$ cat config.mk
export PLATFORM = asap7
export DESIGN_NAME = cyp_sfifo_sched
export DESIGN_NICKNAME = d
export VERILOG_FILES = /design/src/rtl/cyp_pkg.sv /design/src/rtl/cyp_rr_arb2.sv /design/src/rtl/cyp_sfifo_sched.sv
export SDC_FILE = /design/constraint.sdc
export NUM_CORES = 1
export LEC_CHECK = 0
export ABC_CLOCK_PERIOD_IN_PS = 190
export BUFFER_PORTS_ARGS = -buffer_cell BUFx2_ASAP7_75t_R
export CAP_MARGIN = 30
export CORE_MARGIN = 3
export CORE_UTILIZATION = 45
export CORNER = BC
export CTS_CLUSTER_SIZE = 40
export DETAILED_ROUTE_END_ITERATION = 16
export GPL_TIMING_DRIVEN = 0
export PLACE_DENSITY = 0.85
export RECOVER_POWER = 50
export SETUP_SLACK_MARGIN = 40.0
export SYNTH_ARGS = -nofsm -noshare
export SYNTH_HDL_FRONTEND = slang
export SYNTH_SLANG_ARGS = --single-unit
$ cat constraint.sdc
# times in ps, capacitances in fF
create_clock -name cyp_clk -period 190 [get_ports cyp_clk]
set_input_delay 9.5 -clock cyp_clk [delete_from_list [all_inputs] [get_ports cyp_clk]]
set_output_delay 9.5 -clock cyp_clk [all_outputs]
set_load 2 [all_outputs]
$ cat src/rtl/cyp_pkg.sv
// cyp_pkg: scheduler state encodings and slave-FIFO endpoint addresses.
package cyp_pkg;
   localparam logic [2:0] S_IDLE     = 3'd0;
   localparam logic [2:0] S_RX_ADDR  = 3'd1;
   localparam logic [2:0] S_RX_BURST = 3'd2;
   localparam logic [2:0] S_TX_ADDR  = 3'd3;
   localparam logic [2:0] S_TX_BURST = 3'd4;
   localparam logic [2:0] S_TURN     = 3'd5;
   localparam logic [1:0] EP2_ADDR   = 2'b00;
   localparam logic [1:0] EP6_ADDR   = 2'b10;
   localparam logic       G_RX       = 1'b0;
   localparam logic       G_TX       = 1'b1;
endpackage

$ cat src/rtl/cyp_rr_arb2.sv
// cyp_rr_arb2: 2-way round-robin picker; bit0 = RX, bit1 = TX, last_grant 1 = TX.
module cyp_rr_arb2 (
   input  logic [1:0] req,
   input  logic       last_grant,
   output logic [1:0] grant
);
   assign grant[0] = req[0] & (!req[1] | last_grant);
   assign grant[1] = req[1] & (!req[0] | !last_grant);
endmodule

$ cat src/rtl/cyp_sfifo_sched.sv
// cyp_sfifo_sched: packet-granular RX/TX scheduler for the CY68013 slave-FIFO bus.
module cyp_sfifo_sched
   import cyp_pkg::*;
#(
   parameter int         PKT_WORDS = 256,
   parameter int         TURN_CLKS = 4,
   parameter logic [1:0] EP_RX     = EP2_ADDR,
   parameter logic [1:0] EP_TX     = EP6_ADDR
) (
   input  logic        cyp_clk,
   input  logic        rst,
   input  logic        usb_flaga,
   input  logic        usb_flagc,
   input  logic [15:0] usb_fd_i,
   output logic [15:0] usb_fd_o,
   output logic        usb_fd_oe,
   output logic [1:0]  usb_fifoaddr,
   output logic        usb_slcs,
   output logic        usb_sloe,
   output logic        usb_slrd,
   output logic        usb_slwr,
   output logic        usb_pktend,
   input  logic        rx_en,
   input  logic        rx_full,
   output logic        rx_wen,
   output logic [15:0] rx_wdata,
   input  logic        tx_rdy,
   output logic        tx_ren,
   input  logic [15:0] tx_rdata,
   output logic        rx_pkt_done,
   output logic        tx_pkt_done,
   output logic        busy
);
   localparam int WW = $clog2(PKT_WORDS);
   localparam int TW = $clog2(TURN_CLKS + 1);
   logic [2:0]    state;
   logic [WW-1:0] word_cnt;
   logic [TW-1:0] turn_cnt;
   logic          last_grant;
   logic [1:0]    grant;
   logic          rd_go, wr_go, last_word;
   cyp_rr_arb2 u_arb (
      .req        ({tx_rdy & usb_flagc, rx_en & usb_flaga & !rx_full}),
      .last_grant (last_grant),
      .grant      (grant)
   );
   assign rd_go        = (state == S_RX_BURST) & usb_flaga & !rx_full;
   assign wr_go        = (state == S_TX_BURST) & usb_flagc;
   assign last_word    = word_cnt == WW'(PKT_WORDS - 1);
   assign usb_slrd     = !rd_go;
   assign usb_slwr     = !wr_go;
   assign rx_wen       = rd_go;
   assign tx_ren       = wr_go;
   assign usb_sloe     = !((state == S_RX_ADDR) | (state == S_RX_BURST));
   assign usb_fd_oe    = (state == S_TX_ADDR) | (state == S_TX_BURST);
   assign usb_fd_o     = tx_rdata;
   assign rx_wdata     = usb_fd_i;
   assign usb_slcs     = 1'b0;
   assign usb_pktend   = 1'b1;
   assign busy         = state != S_IDLE;
   always_ff @(posedge cyp_clk or posedge rst) begin
      if (rst) begin
         state        <= S_IDLE;
         word_cnt     <= '0;
         turn_cnt     <= '0;
         last_grant   <= G_TX;
         usb_fifoaddr <= EP_RX;
         rx_pkt_done  <= 1'b0;
         tx_pkt_done  <= 1'b0;
      end else begin
         rx_pkt_done <= rd_go & last_word;
         tx_pkt_done <= wr_go & last_word;
         case (state)
            S_IDLE: if (|grant) begin
               last_grant   <= grant[1];
               usb_fifoaddr <= grant[1] ? EP_TX : EP_RX;
               state        <= grant[1] ? S_TX_ADDR : S_RX_ADDR;
            end
            S_RX_ADDR: state <= S_RX_BURST;
            S_TX_ADDR: state <= S_TX_BURST;
            S_RX_BURST, S_TX_BURST: if (rd_go | wr_go) begin
               word_cnt <= last_word ? '0 : word_cnt + 1'b1;
               turn_cnt <= '0;
               if (last_word) state <= S_TURN;
            end
            S_TURN: begin
               word_cnt <= '0;
               turn_cnt <= (turn_cnt == TW'(TURN_CLKS - 1)) ? '0 : turn_cnt + 1'b1;
               if (turn_cnt == TW'(TURN_CLKS - 1)) state <= S_IDLE;
            end
            default: state <= S_IDLE;
         endcase
      end
   end
endmodule

---- Yosys cells after proc, flatten, opt, wreduce, memory -nomap -nowiden ----
Index checks and enable logic that the tools add are counted.
word-level totals
  bits in registers ....................... 19
  bits in latches ......................... 0
  bits in writable memories ............... 0
  memory bits (read-only) ................. 0
  input port bits ......................... 39
  output and inout bits ................... 45
  memories kept ........................... 0
operators by class
  add/subtract/negate cells ............... 2
  multiply operators ...................... 0
  div/mod/pow operators ................... 0
  $lt $le $gt $ge ......................... 0
  equal/unequal tests ..................... 11
  shifts and indexed selects .............. 0
  muxes and demuxes ....................... 13
  bitwise logic cells ..................... 15
  reductions and logical operators ........ 15
operators by type and width
  cell                   count
  $mux W3                6
  $mux W8                2
  $pmux W8 S2            1
  $pmux W3 S5            1
  $and A1 B1 Y1          10
  $eq A3 B2 Y1 const B   3
  $add A8 B1 Y8 const B  1
  $eq A8 B8 Y1 const B   1
  $ne A2 B2 Y1 const B   4
  $logic_not A1 Y1       7
  $eq A3 B3 Y1 const B   2
  $pmux W3 S2            1
  $or A1 B1 Y1           5
  $mux W2                2
  $reduce_and A2 Y1      2
  $reduce_and A4 Y1      1
  $reduce_or A2 Y1       2
  $add A3 B1 Y3 const B  1
  $eq A3 B1 Y1 const B   1
  $logic_not A3 Y1       1
  $reduce_bool A3 Y1     1
  $reduce_bool A2 Y1     1

---- Logic depth before layout (Yosys ltp) ----
Gate-level depths: netlist of run 1.
  word-level depth ........................ 8
  gate-level depth with buffers ........... 7

---- Hierarchy ----
From an unflattened synthesis of run 1, not the netlist that was laid out.
unflattened totals
  cell total of the unflattened synthesis .. 159
  area total of the unflattened synthesis .. 19.114 um^2
by module, submodules not included
  module           instances  cells an instance  area each (um^2)  sequential area each (um^2)
  cyp_sfifo_sched  1          156                18.837            6.823
  cyp_rr_arb2      1          3                  0.277             0.000

---- Worst setup path after synthesis of run 1 ----
No wires, ideal clock.
  path type ............................... reg-to-reg
  start ................................... register state[2]
  end ..................................... register word_cnt[3]
  library setup time ...................... 14.7 ps
  data arrival time ....................... 169.3 ps
  required time ........................... 175.3 ps
  setup slack ............................. 5.9 ps
  stages on the path, launching flop included .. 6
  buffers on the path ..................... 1
  clock period less this slack ............ 184.1 ps
  cells stage by stage .................... DFFASRHQNx1 -> INVx1 -> OR5x1 -> BUFx6f -> NAND2x1 -> AO211x2
between the ends
  longest elaborated chain between the ends .. 6
  elaborated cells on any way between the ends .. 12
  those cells by class .................... eq/ne: 4; mux: 1; bitwise: 4; reduce/logical: 3
RTL lines
  element                             RTL line                                      source
  from (decl)                         cyp_sfifo_sched.sv:36                         logic [2:0] state;
  from (signal assigned)              cyp_sfifo_sched.sv:77                         state <= grant[1] ? S_TX_ADDR : S_RX_ADDR;
  $eq A3 B2 Y1                        cyp_sfifo_sched.sv:47, cyp_sfifo_sched.sv:73
  $and A1 B1 Y1 (2 in a row)          cyp_sfifo_sched.sv:47                         assign rd_go = (state == S_RX_BURST) & usb_flaga & !rx_full;
  $or A1 B1 Y1                        cyp_sfifo_sched.sv:81                         S_RX_BURST, S_TX_BURST: if (rd_go | wr_go) begin
  $ne A2 B2 Y1 (no source line)       --
  $reduce_and A2 Y1 (no source line)  --
  to (signal assigned)                cyp_sfifo_sched.sv:82                         word_cnt <= last_word ? '0 : word_cnt + 1'b1;
  to (decl)                           cyp_sfifo_sched.sv:37                         logic [WW-1:0] word_cnt;
Parallel ways exist; a longest one is shown, timed or not.
A chain may end at the register's enable or synchronous reset.

---- Final worst setup path of run 1 ----
  start ................................... register state[2]
  end ..................................... output usb_fd_oe
between the ends
  longest elaborated chain between the ends .. 2
  elaborated cells on any way between the ends .. 3
  those cells by class .................... eq/ne: 2; bitwise: 1
RTL lines
  element                                       RTL line               source
  $eq A3 B2 Y1 or $eq A3 B3 Y1 (tied branches)  cyp_sfifo_sched.sv:55  assign usb_fd_oe = (state == S_TX_ADDR) | (state == S_TX_BURST);
  $or A1 B1 Y1 *                                cyp_sfifo_sched.sv:55
  to (decl)                                     cyp_sfifo_sched.sv:16  output logic usb_fd_oe,
Every way passes the cells marked *; elsewhere a longest branch is shown, timed or not.

==> results of run 1 <==
==> state kept, by name (all words and copies together) (netlist names) <==
register      count
rx_pkt_done       1
turn_cnt          3
word_cnt          8
state             3
tx_pkt_done       1
usb_fifoaddr      1
last_grant        1
==> what timing repair did <==
| item | CTS | global route |
|---|---|---|
| setup endpoints to repair | 21 | 24 |
| cloned | 1 | 0 |
| pin swaps | 13 | 11 |
| resized for setup | 30 | 7 |
| setup buffers | 29 | 3 |
==> critical path, delay by kind of cell (launching register included) <==
family	cells	cell delay, ps
buf+inv	5	67
compound gates	1	17
flops	1	53
==> worst max-delay path by stage <==
stage | from | end | slack [ps] | depth (start not counted)
floorplan | state[2] | word_cnt[2] | 13 | 6
global placement | state[2] | word_cnt[2] | 5 | 6
detailed placement | state[2] | word_cnt[5] | 5 | 6
CTS | state[2] | tx_ren | 10 | 5
global route | state[1] | tx_ren | 3 | 5
finish | state[2] | usb_fd_oe | 8 | 6
==> area by class of cell <==
class	count	area [sq um]
buffer	41	3.43
clock buffer	3	0.219
fill	228	12.6
inverter	24	1.20
multi-input combinational	84	9.56
sequential	18	6.82
tap	48	1.40
tie	21	0.919
timing repair buffer	81	7.28
==> placed cells by master (no fill, tap or decap), types with 4 or more instances in the layout <==
cell type | Yosys | routed
NOR2x1 | 7 | 6
INVx1 | 23 | 19
BUFx3 | 1 | 24
OAI22x1 | 5 | 5
OAI21x1 | 4 | 4
OR3x1 | 4 | 4
AND3x1 | 7 | 6
OR4x1 | 6 | 6
BUFx6f | 4 | 20
DFFASRHQNx1 | 18 | 18
AO32x1 | 4 | 4
TIEHIx1 | 1 | 19
BUFx2 | 36 | 81
NAND2x1 | 9 | 6
OR2x2 | 8 | 8
==> cells by family (layout without fill, tap and decap cells) <==
| logic type | count (synthesis) | after routing |
|---|---|---|
| DFF | 18 | 18 |
| and+or+nand+nor | 50 | 50 |
| AOI/OAI and AO/OA | 32 | 32 |
| other | 2 | 21 |
| buffers and inverters | 65 | 149 |
| xor gates and xnor gates | 2 | 2 |
==> layer usage <==
layer / routed length (um) / share of wire / GRT usage
M7: 0 / 0 / 0
M6: 0 / 0 / 0
M5: 85 / 0.12 / 0.0342
M4: 129 / 0.18 / 0.0437
M3: 318 / 0.45 / 0.0985
M2: 173 / 0.24 / 0.0772
==> power by group <==
part | switching (mW) | internal [mW]
sequential | 0.0406 | 0.167
clock | 0.0447 | 0.0217
combinational | 0.235 | 0.267
total | 0.321 | 0.456
==> stage by stage <==
stage	power, mW	instance area [sq um]
global placement	0.584	26.3
finish	0.776	30.8
global route	0.803	30.8
CTS	0.758	30.2
detailed placement	0.588	26.3
floorplan	0.522	21.4
==> summary.txt, run 1 <==
Run status
  – Status: complete, but fails checks
  – Failing checks: negative hold slack

GRT
  – Gr ovfl total: 0
  – Number of global-route vias before repair: 1857
  – Global Route Usage Sum: 0.0511
  – Largest net degree at the start of global routing: 19
  – First-pass GRT wire length: 1.03 mm

Logic synthesis
  – Syn. warnings: 1
  – Top cells by area, synth: DFFASRHQNx1 33%, BUFx2 13%, INVx1 4.9%, NAND2x1 3.8%, OAI22x1 3.6%
  – Mapped Area: 20.5 sq um
  – Area leader, netlist: DFFASRHQNx1
  – Most frequent cells after synthesis: 36 x BUFx2, 23 x INVx1, 18 x DFFASRHQNx1
  – Yosys cell types: 32
  – Post-Syn Instances: 169
  – Area share of the largest cell type after synthesis: 0.333
  – Syn_area_per_cell: 0.121 sq um
  – XOR/XNOR Fraction of Synth Area: 0.0156
  – Complex-gate fraction of the synthesized area: 0.207
  – Adder-Cell Fraction of Synth Area: 0
  – Largest family of logic cells by synthesized area: simple AND/OR/NAND/NOR gates
  – Post-synth top flop: DFFASRHQNx1
  – Post-synthesis async set-or-reset flop share: 1.00
  – Register area share after synthesis: 0.333
  – Yosys reg bits: 18
  – Most frequent cell after synthesis: BUFx2
  – Simple-gate area share of the yosys netlist: 0.226

Worst setup path
  – Worst endpoint required time: 181 ps
  – Worst R2R End: word_cnt[2]
  – Reg2reg path depth: 5
  – Reg2Reg Launch Point: state[1]
  – CP Capture Type: output pin
  – Startpoint Class: flop
  – Critical Path Max Stage Delay: 53 ps
  – Arrival time worst endpoint: 172 ps
  – R2R setup slack: 10 ps
  – Worst path slowest cell: DFFASRHQNx1
  – Worst Path Max Fanout: 7
  – Setup CP Type: reg2out
  – Cell breakdown of the critical path: BUFx3 -> BUFx6f -> BUFx6f -> OA21x2 -> INVx1 -> BUFx3

Drt
  – Antenna viol nets, final: 0
  – Routed Wire Length: 707 um
  – Routed vias: 1949
  – Initial drt markers: 50
  – DRT Pass-1 Iters: 2
  – Post-DR vias/cell: 6.09
  – DRC Markers: 0
  – WL per Instance: 2.21 um

Final layout
  – Antenna diodes: 0
  – Layout area overhead: 50.2%
  – Share of cells above drive strength 1: 0.592
  – Final Util: 0.710
  – Layout Cells excl Fill: 320
  – Nets: 313

STA
  – Final setup viols: 0
  – Slew Limit Headroom: 0.634
  – Final hold vios: 3
  – Final hold slack: -0.218 ps
  – Final Max Slew Viols: 0
  – Min Clock Period, post-route: 182 ps
  – Max Clk Rate: 5510 MHz
  – PnR worst setup slack: 8.49 ps
  – RSZ-0062 raised after global routing: true
  – Share of the clock period used by the worst path: 0.955
  – Worst-margin pin slew: 117 ps
  – Sum Neg Setup Slack: 0 ps
  – Clock Skew: 2.37 ps

Clocking
  – CTS Sinks: 18
  – Clk slew on worst S/H paths: 23 ps
  – CTS Buf Count: 3
  – CTS hold repair buffers: 0
  – Maximum clock path buffer count: 2
  – TritonCTS clock tree: built
  – CTS root buf: BUFx2
  – Skew-Pair Late Insertion Delay: 34 ps
  – H-tree levels: 1

Power and ir drop
  – LEAKAGE: 20.5 nW
  – Worst IR Drop VDD: 4.65 mV
  – Power Density: 25200 nW/um^2

Placement
  – Pre-CTS setup slack: 4.56 ps
  – # port buffers: 48
  – Final GP Congestion: 0.482
  – HPWL after detailed placement: 518 um
  – DP Cell Count: 284

Die
  – Core outline area: 43.4 sq um
  – IO Pins: 84
  – Die W: 12.8 um
  – # rows: 24
  – Height of the die: 12.8 um
  – Die ar.: 163 sq um
  – Starting Density: 0.473

Worst hold path
  – Hold crit path type: in2async

Run
  – Max_cap viols: 0
Note: power is estimated with default switching activity, not from simulation.
==> run 2, diff against run 1 <==
ABC_CLOCK_PERIOD_IN_PS = 170   (was 190)
clock period = 170 ps   (was 190 ps; I/O delays follow)
==> run 2 against run 1 <==
Net effect: sequential cell count stayed put; clock power is 58% higher; combinational power is 6.2% higher; non-clock buffer count is 5 lower; register-to-register slack worse by 29 ps; first-iteration DRC count is 24% lower; wire length is 2.1% lower; the flow finishes with violations (negative setup slack); die area stayed put; final area is 2.2% lower; cell count is 1.3% lower; global-route usage is 0.45 points lower; largest cell class unchanged.
==> summary.txt, run 2 (synthesized netlist as in run 1, its figures left out) <==
Worst setup path
  – Worst endpoint required time: 191 ps (was 181 ps)
  – Worst path slowest cell: DFFASRHQNx1 (unchanged)
  – Setup CP Type: reg2reg (was reg2out)
  – Critical Path Max Stage Delay: 53 ps (about the same)
  – Most frequent CP cell: BUFx6f
  – Startpoint Class: flop (unchanged)
  – R2R setup slack: -19 ps (was 10 ps)
  – Worst Path Max Fanout: 5 (was 7)
  – Arrival time worst endpoint: 211 ps (was 172 ps)
  – Cell breakdown of the critical path: BUFx3 -> OR5x1 -> BUFx6f -> AO21x1 -> BUFx6f -> OAI22x1 (was BUFx3 -> BUFx6f -> BUFx6f -> OA21x2 -> INVx1 -> BUFx3)
  – CP Capture Type: flop (was output pin)
  – Reg2reg path depth: 6 (was 5)

STA
  – Final Max Slew Viols: 0 (unchanged)
  – Sum Neg Setup Slack: -204 ps (was 0 ps)
  – Final setup viols: 16 (was 0)
  – Clock Skew: 3.02 ps (was 2.37 ps)
  – Max Clk Rate: 5290 MHz
  – Share of the clock period used by the worst path: 1.11
  – Min Clock Period, post-route: 189 ps
  – Slew Limit Headroom: 0.641 (was 0.634)
  – Final hold slack: 5.12 ps (was -0.218 ps)
  – RSZ-0062 raised after global routing: true (unchanged)
  – PnR worst setup slack: -19.2 ps (was 8.49 ps)
  – Final hold vios: 0 (was 3)
  – Worst-margin pin slew: 115 ps (was 117 ps)

Die
  – # rows: 24 (unchanged)
  – Core outline area: 43.4 sq um (unchanged)
  – IO Pins: 84 (unchanged)
  – Die W: 12.8 um (unchanged)
  – Height of the die: 12.8 um (unchanged)
  – Starting Density: 0.473 (unchanged)
  – Die ar.: 163 sq um (unchanged)

Placement
  – # port buffers: 48 (unchanged)
  – Pre-CTS setup slack: -13.9 ps (was 4.56 ps)
  – Final GP Congestion: 0.478 (was 0.482)
  – Placed inst area: 26.3 sq um (unchanged)
  – HPWL after detailed placement: 520 um (was 518 um)
  – DP Cell Count: 284 (unchanged)

Clocking
  – TritonCTS clock tree: built (unchanged)
  – CTS root buf: BUFx2 (unchanged)
  – Clk slew on worst S/H paths: 26 ps (was 23 ps)
  – Skew-Pair Late Insertion Delay: 35 ps (was 34 ps)
  – CTS Sinks: 18 (unchanged)
  – CTS Buf Count: 3 (unchanged)
  – Maximum clock path buffer count: 2 (unchanged)
  – H-tree levels: 1 (unchanged)

Run status
  – Status: complete, but fails checks (unchanged)
  – Failing checks: negative setup slack (was negative hold slack)

Drt
  – DRT Pass-1 Iters: 2 (unchanged)
  – DRC Markers: 0 (unchanged)
  – Routed Wire Length: 692 um (was 707 um)
  – Post-DR vias/cell: 6.05 (was 6.09)
  – Antenna viol nets, final: 0 (unchanged)
  – WL per Instance: 2.19 um (was 2.21 um)
  – Routed vias: 1912 (was 1949)
  – Initial drt markers: 38 (was 50)

Final layout
  – Layout area overhead: 47.0% (was 50.2%)
  – Max reg flops: 8 (unchanged)
  – Leading cell type in the layout, fill and taps excluded: BUFx2 (unchanged)
  – Antenna diodes: 0 (unchanged)
  – Share of cells above drive strength 1: 0.575 (was 0.592)
  – Most frequent cells in the layout: 86 x BUFx2, 19 x BUFx3, 19 x INVx1, 19 x TIEHIx1, 18 x DFFASRHQNx1 (was 81 x BUFx2, 24 x BUFx3, 20 x BUFx6f, 19 x INVx1, 19 x TIEHIx1)
  – Largest reg by FF count: word_cnt (unchanged)
  – Final Util: 0.695 (was 0.710)
  – Nets: 308 (was 313)
  – Layout Cells excl Fill: 316 (was 320)
  – Largest registers: word_cnt (8), state (3), turn_cnt (3) (unchanged)
  – Finished layout cell area: 30.2 sq um (was 30.8 sq um)

Power and ir drop
  – Overall Power: 867 uW (was 776 uW)
  – Worst IR Drop VDD: 5.86 mV (was 4.65 mV)
  – Power Density: 28800 nW/um^2 (was 25200 nW/um^2)
  – LEAKAGE: 19.0 nW (was 20.5 nW)

Worst hold path
  – Hold crit path type: in2reg (was in2async)
  – Hold Path Depth: 4

GRT
  – Global Route Usage Sum: 0.0466 (was 0.0511)
  – Number of global-route vias before repair: 1768 (was 1857)
  – First-pass GRT wire length: 942 um (was 1.03 mm)
  – Gr ovfl total: 0 (unchanged)
  – Largest net degree at the start of global routing: 19 (unchanged)

Run
  – Max_cap viols: 0 (unchanged)
run 2: area by class of cell:
cell class	instances	area, sq um
fill	215	13.2
multi-input combinational	84	9.43
clock buffer	4	0.394
inverter	24	1.17
tap	48	1.40
buffer	41	3.37
timing repair buffer	76	6.65
sequential	18	6.82
tie	21	0.919
run 2: path summary, 6_finish.rpt:
kind                                  start          end
worst max-delay path               state[1]  word_cnt[2]
worst min-delay path                  rx_en     state[0]
worst max register to register     state[1]  word_cnt[2]
worst min register to register  turn_cnt[2]  turn_cnt[2]
max in group asynchronous               rst   last_grant
min in group asynchronous               rst  tx_pkt_done
run 2: critical path: cells and delay by family, from the launching register on:
kind / cells / cell delay (ps)
simple gates: 1 / 37
buf+inv: 3 / 55
compound gates: 2 / 29
flops: 1 / 53
run 2: timing repair:
item,in CTS,in global routing
pin swaps,12,4
hold buffers,2,1
endpoints found under the hold margin,8,2
endpoints found under the setup margin,25,25
setup buffers,19,6
gates resized for setup,12,13
run 2: routing by layer:
metal | global-route usage | vias up | wire (um)
M3 | 0.0895 | 167 | 321
M5 | 0.0307 | 2 | 81
M1 | - | 707 | -
M6 | 0 | 0 | 0
M2 | 0.0657 | 962 | 160
M7 | 0 | - | 0
M4 | 0.0461 | 74 | 130
run 2: power breakdown:
group | switching, mW | leakage, nW | total [mW] | internal [mW]
Sequential | 0.0420 | 1.95 | 0.228 | 0.186
Combinational | 0.254 | 16.8 | 0.533 | 0.279
Clock | 0.0548 | 0.283 | 0.105 | 0.0504
==> run 3, diff against run 2 <==
SETUP_SLACK_MARGIN = unset   (was 40.0)
==> run 3 against run 2 <==
Net effect: register-to-register slack improved by 9.5 ps; cell count increased by 0.95%; sequential power about the same; largest power group unchanged; die area unchanged; fmax increased by 5.2%; the flow still finishes with violations (negative setup slack); critical endpoint is now usb_slrd.
==> summary.txt, run 3 (synthesized netlist as in run 1, its figures left out) <==
Run status
  – Status: complete, but fails checks (unchanged)
  – Failing checks: negative setup slack (unchanged)

GRT
  – First-pass GRT wire length: 906 um (was 942 um)
  – Gr ovfl total: 0 (unchanged)
  – Number of global-route vias before repair: 1721 (was 1768)
  – Largest net degree at the start of global routing: 19 (unchanged)
  – Global Route Usage Sum: 0.0446 (was 0.0466)

STA
  – Min Clock Period, post-route: 180 ps (was 189 ps)
  – Final hold vios: 0 (unchanged)
  – PnR worst setup slack: -9.81 ps (was -19.2 ps)
  – Share of the clock period used by the worst path: 1.06 (was 1.11)
  – Slew Limit Headroom: 0.634 (was 0.641)
  – Max Clk Rate: 5560 MHz (was 5290 MHz)
  – RSZ-0062 raised after global routing: true (unchanged)
  – Worst-margin pin slew: 117 ps (was 115 ps)
  – Final setup viols: 14 (was 16)
  – Final Max Slew Viols: 0 (unchanged)
  – Clock Skew: 4.66 ps (was 3.02 ps)

Drt
  – Initial drt markers: 42 (was 38)
  – Antenna viol nets, final: 0 (unchanged)
  – Routed vias: 1831 (was 1912)
  – DRC Markers: 0 (unchanged)
  – DRT Pass-1 Iters: 3 (was 2)
  – Routed Wire Length: 636 um (was 692 um)
  – WL per Instance: 1.99 um (was 2.19 um)
  – Post-DR vias/cell: 5.74 (was 6.05)

Placement
  – HPWL after detailed placement: 525 um (was 520 um)
  – # port buffers: 48 (unchanged)
  – Pre-CTS setup slack: -14.9 ps (was -13.9 ps)
  – Final GP Congestion: 0.495 (was 0.478)
  – DP Cell Count: 284 (unchanged)

Worst setup path
  – Reg2reg path depth: 7 (was 6)
  – Worst Path Max Fanout: 6 (was 5)
  – Worst endpoint required time: 162 ps (was 191 ps)
  – Arrival time worst endpoint: 171 ps (was 211 ps)
  – Setup CP Type: reg2out (was reg2reg)
  – Startpoint Class: flop (unchanged)
  – CP Capture Type: output pin (was flop)

Final layout
  – Leading cell type in the layout, fill and taps excluded: BUFx2 (unchanged)
  – Share of cells above drive strength 1: 0.583 (was 0.575)
  – Largest reg by FF count: word_cnt (unchanged)
  – Antenna diodes: 0 (unchanged)
  – Most frequent cells in the layout: 83 x BUFx2, 29 x BUFx3, 19 x INVx1, 19 x TIEHIx1, 18 x DFFASRHQNx1 (was 86 x BUFx2, 19 x BUFx3, 19 x INVx1, 19 x TIEHIx1, 18 x DFFASRHQNx1)
  – Layout Cells excl Fill: 319 (was 316)
  – Max reg flops: 8 (unchanged)
  – Largest registers: word_cnt (8), state (3), turn_cnt (3) (unchanged)
  – Nets: 311 (was 308)
  – Layout area overhead: 47.9% (was 47.0%)

Clocking
  – Maximum clock path buffer count: 2 (unchanged)
  – CTS Buf Count: 3 (unchanged)
  – H-tree levels: 1 (unchanged)
  – TritonCTS clock tree: built (unchanged)
  – CTS root buf: BUFx2 (unchanged)
  – Skew-Pair Late Insertion Delay: 35 ps (about the same)
  – CTS Sinks: 18 (unchanged)
  – Clk slew on worst S/H paths: 22 ps (was 26 ps)

Power and ir drop
  – Power Density: 30300 nW/um^2 (was 28800 nW/um^2)
  – Overall Power: 919 uW (was 867 uW)
  – LEAKAGE: 18.6 nW (was 19.0 nW)
  – Worst IR Drop VDD: 7.04 mV (was 5.86 mV)

Die
  – # rows: 24 (unchanged)
  – Die ar.: 163 sq um (unchanged)
  – Die W: 12.8 um (unchanged)
  – Height of the die: 12.8 um (unchanged)
  – Starting Density: 0.473 (unchanged)
  – Core outline area: 43.4 sq um (unchanged)
  – IO Pins: 84 (unchanged)

Worst hold path
  – Hold Path Depth: 3 (was 4)
  – Hold crit path type: in2reg (unchanged)

Run
  – Max_cap viols: 0 (unchanged)
-- run 3: changes by cell type in the layout (fill, tap and decap cells not counted), sizes merged --
| cell | before | now |
|---|---|---|
| BUF | 121 | 124 |
-- run 3: path summary, 6_finish.rpt --
path	start	endpoint	slack, ps
hold reg to reg	turn_cnt[2]	turn_cnt[2]	39
max in group asynchronous	rst	last_grant	111
setup reg to reg	state[0]	word_cnt[7]	-10
setup / recovery	state[0]	usb_slrd	-10
min in group asynchronous	rst	turn_cnt[2]	9
hold / removal	usb_flagc	usb_fifoaddr[1]	6
-- run 3: area by class of cell --
type	count	area (sq um)
Inverter	24	1.17
Buffer	41	3.37
Multi-Input combinational cell	84	9.55
Tap cell	48	1.40
Fill cell	207	13.0
Sequential cell	18	6.82
Timing Repair Buffer	79	6.72
Tie cell	21	0.919
Clock buffer	4	0.394
-- run 3: stage by stage --
stage               hold WS, ps   util  setup TNS (ps)  cell area, sq um
finish                     6.18  0.699           -93.7              30.3
detailed placement         37.5  0.607           -97.2              26.3
global route               5.61  0.699            -159              30.3
floorplan                  18.9      -           -29.9              21.4
CTS                        1.73  0.664           -66.7              28.8
global placement           37.4  0.607           -94.0              26.3
-- run 3: routing by layer --
metal	up-vias	GRT usage	share of wire	routed length, um
M2	928	0.0637	0.25	161
M4	53	0.0408	0.18	113
M7	-	0	0	0
M5	0	0.0327	0.12	79
M6	0	0	0	0
M3	137	0.0850	0.44	281
M1	713	-	-	-
-- run 3: power by group --
group / internal, mW / switching (mW)
clock network: 0.0503 / 0.0515
logic: 0.326 / 0.260
registers: 0.186 / 0.0447
-- run 3: worst max-delay path, cell delays in order (launching register included) --
cell and delay (ps):
DFFASRHQNx1 45, BUFx6f 17, INVx5 4, OR5x1 38, BUFx6f 19, BUFx6f 13
-- run 3: repair_timing --
action,4_1_cts,5_1_grt
gates cloned,0,1
setup endpoints to repair,17,18
pin swaps,3,8
setup buffers,16,12
gates resized for setup,13,11
hold endpoints to repair,11,0
hold buffers,2,0
